`config.mk`:
```
export PLATFORM = asap7
export DESIGN_NAME = ehl_apb_master_flat
export DESIGN_NICKNAME = d
export VERILOG_FILES = /design/src/rtl/ehl_apb_pkg.sv /design/src/rtl/ehl_apb_master_if.sv /design/src/rtl/ehl_apb_watchdog.sv /design/src/rtl/ehl_apb_master.sv /design/src/flat_wrapper.sv
export SDC_FILE = /design/constraint.sdc
export NUM_CORES = 1
export LEC_CHECK = 0
export BUFFER_PORTS_ARGS = -buffer_cell BUFx2_ASAP7_75t_R
export CAP_MARGIN = 0
export CORE_MARGIN = 1.5
export CORE_UTILIZATION = 55
export CORNER = TC
export CTS_CLUSTER_SIZE = 12
export DETAILED_ROUTE_END_ITERATION = 8
export PLACE_DENSITY = 0.87
export SLEW_MARGIN = 25
export SYNTH_ARGS = -nofsm -noshare
export SYNTH_HDL_FRONTEND = slang
export SYNTH_SLANG_ARGS = --single-unit
```
`constraint.sdc`:
```
# times in ps, capacitances in fF
create_clock -name pclk -period 515 [get_ports pclk]
set_input_delay 25.75 -clock pclk [delete_from_list [all_inputs] [get_ports pclk]]
set_output_delay 25.75 -clock pclk [all_outputs]
set_load 10 [all_outputs]
```
`src/rtl/ehl_apb_pkg.sv`:
```
// ehl_apb_pkg
//   Shared definitions for the APB master slice: FSM state encoding, the APB
//   data width and a helper that sizes watchdog counters.
package ehl_apb_pkg;

  localparam int APB_DW = 32;

  typedef enum logic [1:0] {
    IDLE   = 2'd0,
    SETUP  = 2'd1,
    ACCESS = 2'd2,
    RESP   = 2'd3
  } apb_state_e;

  // Counter width able to hold 0..limit; a disabled (0) limit still gets one bit.
  function automatic int wd_width(input int limit);
    return (limit < 1) ? 1 : $clog2(limit + 1);
  endfunction

endpackage

```
`src/rtl/ehl_apb_master_if.sv`:
```
// ehl_apb_master_if
//   Bundles the requester-side valid/ready request/response channel and the
//   APB3 bus of ehl_apb_master.
//   master modport : the view of ehl_apb_master (drives req_ready, rsp_*, APB
//                    request signals; receives req_*, rsp_ready, pready,
//                    pslverr, prdata).
//   slave modport  : the opposite view, used by the environment around it.
interface ehl_apb_master_if #(
  parameter int AWIDTH = 32
);
  import ehl_apb_pkg::*;

  // request channel
  logic              req_valid;
  logic              req_ready;
  logic              req_write;
  logic [AWIDTH-1:0] req_addr;
  logic [APB_DW-1:0] req_wdata;

  // response channel
  logic              rsp_valid;
  logic              rsp_ready;
  logic [APB_DW-1:0] rsp_rdata;
  logic              rsp_err;
  logic              rsp_tout;

  // APB3 bus
  logic [AWIDTH-1:0] paddr;
  logic              pwrite;
  logic              psel;
  logic              penable;
  logic [APB_DW-1:0] pwdata;
  logic              pready;
  logic              pslverr;
  logic [APB_DW-1:0] prdata;

  modport master (
    input  req_valid, req_write, req_addr, req_wdata, rsp_ready,
           pready, pslverr, prdata,
    output req_ready, rsp_valid, rsp_rdata, rsp_err, rsp_tout,
           paddr, pwrite, psel, penable, pwdata
  );

  modport slave (
    output req_valid, req_write, req_addr, req_wdata, rsp_ready,
           pready, pslverr, prdata,
    input  req_ready, rsp_valid, rsp_rdata, rsp_err, rsp_tout,
           paddr, pwrite, psel, penable, pwdata
  );

endinterface

```
`src/rtl/ehl_apb_watchdog.sv`:
```
// ehl_apb_watchdog
//   Saturating event counter with a limit-reached flag, meant for bus-master
//   ready watchdogs.
//   clk, rst_n : clock, asynchronous active-low reset
//   clr        : synchronous clear (wins over en)
//   en         : count this cycle (e.g. slave not ready)
//   limit_hit  : this enabled cycle is the LIMIT-th counted one; never set
//                when LIMIT = 0 (watchdog disabled)
module ehl_apb_watchdog
  import ehl_apb_pkg::*;
#(
  parameter int LIMIT = 256,
  parameter int CW    = wd_width(LIMIT)
) (
  input  logic clk,
  input  logic rst_n,
  input  logic clr,
  input  logic en,
  output logic limit_hit
);

  localparam logic [CW-1:0] LIM    = CW'(LIMIT);
  localparam logic [CW-1:0] LIM_M1 = (LIMIT > 0) ? CW'(LIMIT - 1) : '0;
  localparam bit            ACTIVE = (LIMIT > 0);

  logic [CW-1:0] cnt;

  always_ff @(posedge clk or negedge rst_n) begin
    if (!rst_n) begin
      cnt <= '0;
    end else if (clr) begin
      cnt <= '0;
    end else if (en && (cnt != LIM)) begin
      cnt <= cnt + CW'(1);
    end
  end

  // Flag the cycle whose increment brings the count to LIMIT, so the owner
  // can act on exactly the LIMIT-th stalled cycle.
  assign limit_hit = ACTIVE && en && (cnt >= LIM_M1);

endmodule

```
`src/rtl/ehl_apb_master.sv`:
```
// ehl_apb_master
//   Turns one valid/ready request into one APB3 transfer and returns a single
//   response. One transfer outstanding at a time; misaligned requests are
//   rejected without touching the bus, and a watchdog aborts transfers whose
//   slave keeps pready low for TIMEOUT ACCESS cycles.
//   pclk    : clock
//   presetn : asynchronous active-low reset
//   bus     : ehl_apb_master_if.master -- request channel (req_valid/ready,
//             req_write, req_addr, req_wdata), response channel (rsp_valid/
//             ready, rsp_rdata, rsp_err, rsp_tout) and APB3 bus (paddr,
//             pwrite, psel, penable, pwdata, pready, pslverr, prdata).
module ehl_apb_master
  import ehl_apb_pkg::*;
#(
  parameter int AWIDTH      = 32,
  parameter int TIMEOUT     = 256,
  parameter int CHECK_ALIGN = 1
) (
  input  logic             pclk,
  input  logic             presetn,
  ehl_apb_master_if.master bus
);

  localparam bit ALIGN_ON = (CHECK_ALIGN != 0);

  function automatic logic misaligned(input logic [1:0] lsb);
    return ALIGN_ON && (lsb != 2'b00);
  endfunction

  apb_state_e state;
  logic       wd_clr;
  logic       wd_en;
  logic       wd_hit;

  // Counts stalled ACCESS cycles; cleared when the response is consumed.
  assign wd_en  = (state == ACCESS) && !bus.pready;
  assign wd_clr = (state == RESP) && bus.rsp_ready;

  ehl_apb_watchdog #(
    .LIMIT (TIMEOUT)
  ) u_wd (
    .clk       (pclk),
    .rst_n     (presetn),
    .clr       (wd_clr),
    .en        (wd_en),
    .limit_hit (wd_hit)
  );

  always_ff @(posedge pclk or negedge presetn) begin
    if (!presetn) begin
      state         <= IDLE;
      bus.req_ready <= 1'b1;
      bus.psel      <= 1'b0;
      bus.penable   <= 1'b0;
      bus.paddr     <= '0;
      bus.pwrite    <= 1'b0;
      bus.pwdata    <= '0;
      bus.rsp_valid <= 1'b0;
      bus.rsp_rdata <= '0;
      bus.rsp_err   <= 1'b0;
      bus.rsp_tout  <= 1'b0;
    end else begin
      unique case (state)
        // accept a request and latch the transfer attributes
        IDLE: begin
          if (bus.req_valid) begin
            bus.req_ready <= 1'b0;
            bus.paddr     <= bus.req_addr;
            bus.pwdata    <= bus.req_wdata;
            bus.pwrite    <= bus.req_write;
            if (misaligned(bus.req_addr[1:0])) begin
              state         <= RESP;
              bus.rsp_valid <= 1'b1;
              bus.rsp_err   <= 1'b1;
              bus.rsp_tout  <= 1'b0;
              bus.rsp_rdata <= '0;
            end else begin
              state       <= SETUP;
              bus.psel    <= 1'b1;
              bus.penable <= 1'b0;
            end
          end
        end

        // single SETUP cycle
        SETUP: begin
          state       <= ACCESS;
          bus.penable <= 1'b1;
        end

        // wait for the slave; pready in the limit cycle still completes
        ACCESS: begin
          if (bus.pready) begin
            state         <= RESP;
            bus.psel      <= 1'b0;
            bus.penable   <= 1'b0;
            bus.rsp_valid <= 1'b1;
            bus.rsp_err   <= bus.pslverr;
            bus.rsp_tout  <= 1'b0;
            bus.rsp_rdata <= (bus.pwrite || bus.pslverr) ? '0 : bus.prdata;
          end else if (wd_hit) begin
            // Abandoning a live ACCESS breaks APB rules; this is the
            // last-resort escape from a hung slave.
            state         <= RESP;
            bus.psel      <= 1'b0;
            bus.penable   <= 1'b0;
            bus.rsp_valid <= 1'b1;
            bus.rsp_err   <= 1'b1;
            bus.rsp_tout  <= 1'b1;
            bus.rsp_rdata <= '0;
          end
        end

        // hold the response until the requester takes it
        RESP: begin
          if (bus.rsp_ready) begin
            state         <= IDLE;
            bus.req_ready <= 1'b1;
            bus.rsp_valid <= 1'b0;
            bus.rsp_err   <= 1'b0;
            bus.rsp_tout  <= 1'b0;
          end
        end

        default: state <= IDLE;
      endcase
    end
  end

endmodule

```
`src/flat_wrapper.sv`:
```
// flat-port wrapper written by rule: the top's interface ports become plain ports
module ehl_apb_master_flat import ehl_apb_pkg::*;
#(
  parameter int AWIDTH      = 32,
  parameter int TIMEOUT     = 256,
  parameter int CHECK_ALIGN = 1
)
  (pclk, presetn, bus_req_valid, bus_req_write, bus_req_addr, bus_req_wdata, bus_rsp_ready, bus_pready, bus_pslverr, bus_prdata, bus_req_ready, bus_rsp_valid, bus_rsp_rdata, bus_rsp_err, bus_rsp_tout, bus_paddr, bus_pwrite, bus_psel, bus_penable, bus_pwdata);
  ehl_apb_master_if #(.AWIDTH(AWIDTH)) bus_i ();
  input  logic pclk;
  input  logic presetn;
  input wire logic [$bits(bus_i.req_valid)-1:0] bus_req_valid;
  input wire logic [$bits(bus_i.req_write)-1:0] bus_req_write;
  input wire logic [$bits(bus_i.req_addr)-1:0] bus_req_addr;
  input wire logic [$bits(bus_i.req_wdata)-1:0] bus_req_wdata;
  input wire logic [$bits(bus_i.rsp_ready)-1:0] bus_rsp_ready;
  input wire logic [$bits(bus_i.pready)-1:0] bus_pready;
  input wire logic [$bits(bus_i.pslverr)-1:0] bus_pslverr;
  input wire logic [$bits(bus_i.prdata)-1:0] bus_prdata;
  output wire logic [$bits(bus_i.req_ready)-1:0] bus_req_ready;
  output wire logic [$bits(bus_i.rsp_valid)-1:0] bus_rsp_valid;
  output wire logic [$bits(bus_i.rsp_rdata)-1:0] bus_rsp_rdata;
  output wire logic [$bits(bus_i.rsp_err)-1:0] bus_rsp_err;
  output wire logic [$bits(bus_i.rsp_tout)-1:0] bus_rsp_tout;
  output wire logic [$bits(bus_i.paddr)-1:0] bus_paddr;
  output wire logic [$bits(bus_i.pwrite)-1:0] bus_pwrite;
  output wire logic [$bits(bus_i.psel)-1:0] bus_psel;
  output wire logic [$bits(bus_i.penable)-1:0] bus_penable;
  output wire logic [$bits(bus_i.pwdata)-1:0] bus_pwdata;
  assign bus_i.req_valid = bus_req_valid;
  assign bus_i.req_write = bus_req_write;
  assign bus_i.req_addr = bus_req_addr;
  assign bus_i.req_wdata = bus_req_wdata;
  assign bus_i.rsp_ready = bus_rsp_ready;
  assign bus_i.pready = bus_pready;
  assign bus_i.pslverr = bus_pslverr;
  assign bus_i.prdata = bus_prdata;
  assign bus_req_ready = bus_i.req_ready;
  assign bus_rsp_valid = bus_i.rsp_valid;
  assign bus_rsp_rdata = bus_i.rsp_rdata;
  assign bus_rsp_err = bus_i.rsp_err;
  assign bus_rsp_tout = bus_i.rsp_tout;
  assign bus_paddr = bus_i.paddr;
  assign bus_pwrite = bus_i.pwrite;
  assign bus_psel = bus_i.psel;
  assign bus_penable = bus_i.penable;
  assign bus_pwdata = bus_i.pwdata;
  ehl_apb_master #(.AWIDTH(AWIDTH), .TIMEOUT(TIMEOUT), .CHECK_ALIGN(CHECK_ALIGN)) u_core (.pclk(pclk), .presetn(presetn), .bus(bus_i));
endmodule
```
==> metrics, run 1 <==
status=finished clean; DRT iter0 DRCs=151; clock sinks=114; Longest Clk Path Bufs=2; ant diodes=0; total power draw=1.82 mW; post-synthesis sequential area ratio=59.6%; clk slew on worst S/H paths=14 ps; VDD IR max=8.03 mV; commonest non-fill, non-tap cell in the layout=BUFx2; Die Y=14.5 um; WP data required=591 ps; layout cell share with drive strength beyond 1=53.3%; Syn Area/Cell=0.152 um^2; critical path class=reg -> reg; Area growth syn-to-layout=66.2%; Post-CTS Setup Bufs=0; CP startpoint kind=flip-flop; RSZ-0062 raised after global routing=no; worst skew pair latency=83 ps; post-CTS sizing=0; CTS buffer count=17; global route total overflow=0; max_cap viols=0; core area=130 um^2; post-synthesis cell type count=26; CTS tree=built; Final GP Congestion=0.562; DP HPWL=1.34 mm; final hold viol count=0; final WL=2.89 mm; Die Area=210 um^2; Leak Pwr=87.4 nW; Total Routing Usage GR=12.7%; vias in the first global route=6,282; Slew Limit Fails=0; Rows=42; number of synthesized register bits=114; Syn Std Cell Area=72.5 um^2; die width=14.5 um; Detailed Routing Iterations Pass 1=3; placed cells=857; Max Fclk=2.64 GHz; Via density=6.58; worst setup margin=136 ps; Period minus WS final=379 ps; Starting Density=55.8%; pwr dens=15,100 nW/um^2; DR WL/cell=2.44 um; Hold Path Class=in -> reg; TNS Setup=0 ps; post-place setup slack=169 ps; Synth Instances=476; Worst Skew=4.96 ps; H-tree depth=4; Tcrit/Tclk final=73.7%; commonest cells after routing, fill and taps aside=BUFx2, DFFASRHQNx1, TIEHIx1, INVx1, NOR2x1; pin count of the biggest net entering global routing=84; Synth warnings=1; final net count=1,195; hold_buf cts=178; crit end category=flip-flop; Post-route DRC=0; Detail Route Antenna Nets=0; Relative slew margins=31.2%; final instance count without filler cells=1,186; endpoints failing setup=0; Critical Path AT=455 ps; first-pass GRT wire length=3.33 mm; # port buffers=205; Worst-Margin Slew=220 ps; Ports=206; vias post-DR=7,807; CTS root buf=BUFx4; CP max FO=33
cell families (layout without fill, tap and decap cells):
logic type	after synthesis	after routing	share of synthesized area [%]
flops	114	114	59.6
other cells	1	114	0.0603
compound gates	116	116	17.2
buf+inv	137	650	9.61
xor+xnor	2	2	0.442
simple gates	106	106	13.1
report_power, final:
group | internal [mW] | total, mW | switching, mW
clock | 0.187 | 0.296 | 0.109
combinational | 0.361 | 1.03 | 0.672
sequential | 0.396 | 0.488 | 0.0924
layout make-up:
type | count | area (um^2)
Clock buffer | 26 | 4.72
Clock inverter | 3 | 0.219
Fill cell | 307 | 9.32
Inverter | 111 | 4.86
Multi-Input combinational cell | 224 | 22.3
Sequential cell | 114 | 43.2
Tap cell | 84 | 2.45
Tie cell | 114 | 4.99
Timing Repair Buffer | 510 | 37.8
through the flow:
stage	instance area [um^2]	utilization, %	hold slack, ps
after floorplan	77.4	-	-0.918
after detailed placement	93.7	72.2	32.8
after CTS	112	86.0	-36.2
after global placement	93.0	71.7	50.3
after global routing	121	92.8	5.05
final	121	92.8	9.56
sequential cells by signal (all words and copies together) (netlist names):
name,cells
u_core.bus.pwrite,1
u_core.bus.pwdata,32
u_core.state,2
u_core.bus.psel,1
u_core.bus.rsp_valid,1
u_core.bus.penable,1
u_core.u_wd.cnt,9
u_core.bus.rsp_tout,1
u_core.bus.rsp_err,1
u_core.bus.paddr,32
u_core.bus.rsp_rdata,32
u_core.bus.req_ready,1
routing by layer:
layer  vias to the layer above  wire (um)  share of wire (%)  GRT usage, %
M2                        4009        771                 27          25.4
M4                         137        528                 18          6.69
M3                        1057       1440                 50          25.6
M6                           0          0                  0             0
M7                           -          0                  0             0
M1                        2604          -                  -             -
M5                           0        146                5.1          5.09
cells in the mapped netlist (all sizes together):
master / n / area share (%)
OR4: 1 / 0.14
OA22: 1 / 0.20
BUF: 26 / 2.9
OA21: 2 / 0.28
OR3: 8 / 0.99
AND4: 2 / 0.28
AO22: 33 / 6.6
AOI21: 2 / 0.32
NAND2: 8 / 0.97
AND2: 5 / 0.60
NOR2: 69 / 8.3
AND3: 7 / 0.84
AO21: 67 / 8.1
OR5: 2 / 0.34
XOR2: 2 / 0.44
OAI21: 6 / 0.97
AND5: 2 / 0.32
OA211: 5 / 0.80
TIEHI: 1 / 0.060
DFFASRHQN: 114 / 60
OR2: 2 / 0.24
INV: 111 / 6.7
worst max-delay path, stage by stage (launching register included):
cell and delay (ps):
DFFASRHQNx1 74, OR4x1 47, OR5x2 69, AND2x2 29, OR3x2 75, AO22x2 50, BUFx2 21
worst paths after layout:
kind | from | endpoint | slack (ps) | depth (start not counted)
worst max-delay path | u_core.u_wd.cnt[4] | u_core.bus.rsp_rdata[4] | 136 | 6
worst min-delay path | bus_rsp_ready | u_core.state[0] | 10 | 5
worst max register to register | u_core.u_wd.cnt[4] | u_core.bus.rsp_rdata[4] | 136 | 6
worst min register to register | u_core.bus.req_ready | u_core.bus.req_ready | 58 | 1
max in group asynchronous | presetn | u_core.bus.rsp_tout | 355 | 8
min in group asynchronous | presetn | u_core.bus.rsp_rdata[8] | 18 | 6
Power figures use the tool's default switching activity.
==> inputs of run 2 (changes only) <==
Settings changed: CORE_UTILIZATION 55 to 51, PLACE_DENSITY 0.87 to 0.82.
Clock period 515 ps to 360 ps, I/O delays scaled along.
==> metrics, run 2 (synthesis results as in run 1) <==
status=finished clean (unchanged); Detail Route Antenna Nets=0 (unchanged); Final GP Congestion=0.561 (was 0.562); sequential fraction of design power=26.5% (was 26.9%); global route total overflow=0 (unchanged); Critical Path AT=428 ps (was 455 ps); Logic pwr share=56.8% (was 56.9%); worst setup margin=7.10 ps (was 136 ps); Starting Density=52.6% (was 55.8%); WP data required=435 ps (was 591 ps); NetSw=1.22 mW (was 0.874 mW); layout cell share with drive strength beyond 1=53.5% (was 53.3%); CTS tree=built (unchanged); critical path class=reg -> reg (unchanged); post-place setup slack=31.4 ps (was 169 ps); grt M2 use=22.5% (was 25.4%); H-tree depth=4 (unchanged); final WL=2.63 mm (was 2.89 mm); Via density=6.22 (was 6.58); pin count of the biggest net entering global routing=81 (was 84); DRT iter0 DRCs=272 (was 151); vias in the first global route=6,276 (was 6,282); Final Util=87.6% (was 92.8%); clock sinks=114 (unchanged); Period minus WS final=353 ps (was 379 ps); DP HPWL=1.31 mm (was 1.34 mm); final net count=1,199 (was 1,195); Worst Skew=5.01 ps (was 4.96 ps); Tcrit/Tclk final=98.0% (was 73.7%); die width=14.9 um (was 14.5 um); Slew Limit Fails=0 (unchanged); max_cap viols=0 (unchanged); CP startpoint kind=flip-flop (unchanged); crit end category=flip-flop (unchanged); Relative slew margins=31.8% (was 31.2%); Total Routing Usage GR=11.6% (was 12.7%); endpoints failing setup=0 (unchanged); hold_ws=4.27 ps (was 9.56 ps); Worst-Margin Slew=218 ps (was 220 ps); Longest Clk Path Bufs=2 (unchanged); DR WL/cell=2.21 um (was 2.44 um); Int Power=1.37 mW (was 0.943 mW); M3 usage=23.7% (was 25.6%); global route hottest layer=M3 (unchanged); CTS buffer count=17 (unchanged); first-pass GRT wire length=3.30 mm (was 3.33 mm); commonest non-fill, non-tap cell in the layout=BUFx2 (unchanged); Rows=43 (was 42); Max Fclk=2.83 GHz (was 2.64 GHz); Post-route DRC=0 (unchanged); Hold Path Class=in -> reg (unchanged); final hold viol count=0 (unchanged); VDD IR max=11.4 mV (was 8.03 mV); CP max FO=33 (unchanged); GR Util M4=6.12% (was 6.69%); Leak Pwr=87.8 nW (was 87.4 nW); worst skew pair latency=83 ps (about the same); RSZ-0062 raised after global routing=no (unchanged); total power draw=2.59 mW (was 1.82 mW); Post-CTS Setup Bufs=0 (unchanged); clk slew on worst S/H paths=13 ps (was 14 ps); pwr dens=21,400 nW/um^2 (was 15,100 nW/um^2); clock power share=16.7% (was 16.3%); vias post-DR=7,421 (was 7,807); Die Y=14.9 um (was 14.5 um); core area=138 um^2 (was 130 um^2); Area growth syn-to-layout=66.7% (was 66.2%); Detailed Routing Iterations Pass 1=4 (was 3); commonest cells after routing, fill and taps aside=BUFx2, DFFASRHQNx1, TIEHIx1, INVx1, NOR2x1 (unchanged); ant diodes=0 (unchanged); Ports=206 (unchanged); TNS Setup=0 ps (unchanged); CTS root buf=BUFx4 (unchanged); switching share of power=47.2% (was 48.1%); largest registers=u_core.bus.paddr: 32 flops, u_core.bus.pwdata: 32 flops, u_core.bus.rsp_rdata: 32 flops (unchanged); # port buffers=205 (unchanged); Die Area=223 um^2 (was 210 um^2)
-- run 2: cell count changes in the layout (fill, tap and decap cells not counted), sizes merged --
| cell | before | now |
|---|---|---|
| BUF | 536 | 543 |
| INV | 114 | 113 |
-- run 2: power groups by stage --
stage	combinational, mW	clock [mW]	sequential [mW]
after floorplan	1.00	0	0.661
after CTS	1.34	0.429	0.674
after global routing	1.51	0.448	0.692
after global placement	1.21	0	0.675
after detailed placement	1.22	0	0.678
final	1.47	0.434	0.686
-- run 2: per-layer routing --
layer  wire (um)  part of all wire [%]
M6             0                     0
M4           417                    16
M7             0                     0
M3          1350                    51
M5           140                   5.3
M2           732                    28
-- run 2: worst max-delay path, cell delays in order (launching register included) --
cell         delay [ps]
DFFASRHQNx1          74
OR4x1                47
OR5x2                58
AND2x2               23
OR3x4                70
AO22x2               44
BUFx2                20
-- run 2: final cells by class --
type	instances	area, um^2
clock buffers	29	5.04
repair buffers	514	37.8
fillers	422	17.1
inverters	111	4.86
tie cells	114	4.99
flip-flops and latches	114	43.2
multi-input cells	224	22.3
well taps	86	2.51
clock inverters	2	0.146
-- run 2: repair_timing --
| action | in CTS | in global routing |
|---|---|---|
| endpoints found under the hold margin | 150 | 47 |
| hold buffers | 179 | 122 |
| setup endpoints to repair | 0 | 16 |
| gates resized for setup | 0 | 1 |
-- run 2: through the flow --
stage | cell area, um^2 | instances
floorplan | 77.4 | 589
global placement | 93.7 | 862
detailed placement | 93.7 | 862
CTS | 112 | 1072
global route | 121 | 1194
finish | 121 | 1194
-- run 2: path summary, 6_finish.rpt --
path / start / slack [ps] / cells after the start / endpoint
hold reg to reg: u_core.bus.req_ready / 60 / 1 / u_core.bus.req_ready
max in group asynchronous: presetn / 241 / 6 / u_core.bus.paddr[17]
setup reg to reg: u_core.u_wd.cnt[2] / 7 / 6 / u_core.bus.rsp_rdata[21]
hold / removal: bus_rsp_ready / 4 / 5 / u_core.state[0]
min in group asynchronous: presetn / 15 / 6 / u_core.bus.req_ready
setup / recovery: u_core.u_wd.cnt[2] / 7 / 6 / u_core.bus.rsp_rdata[21]
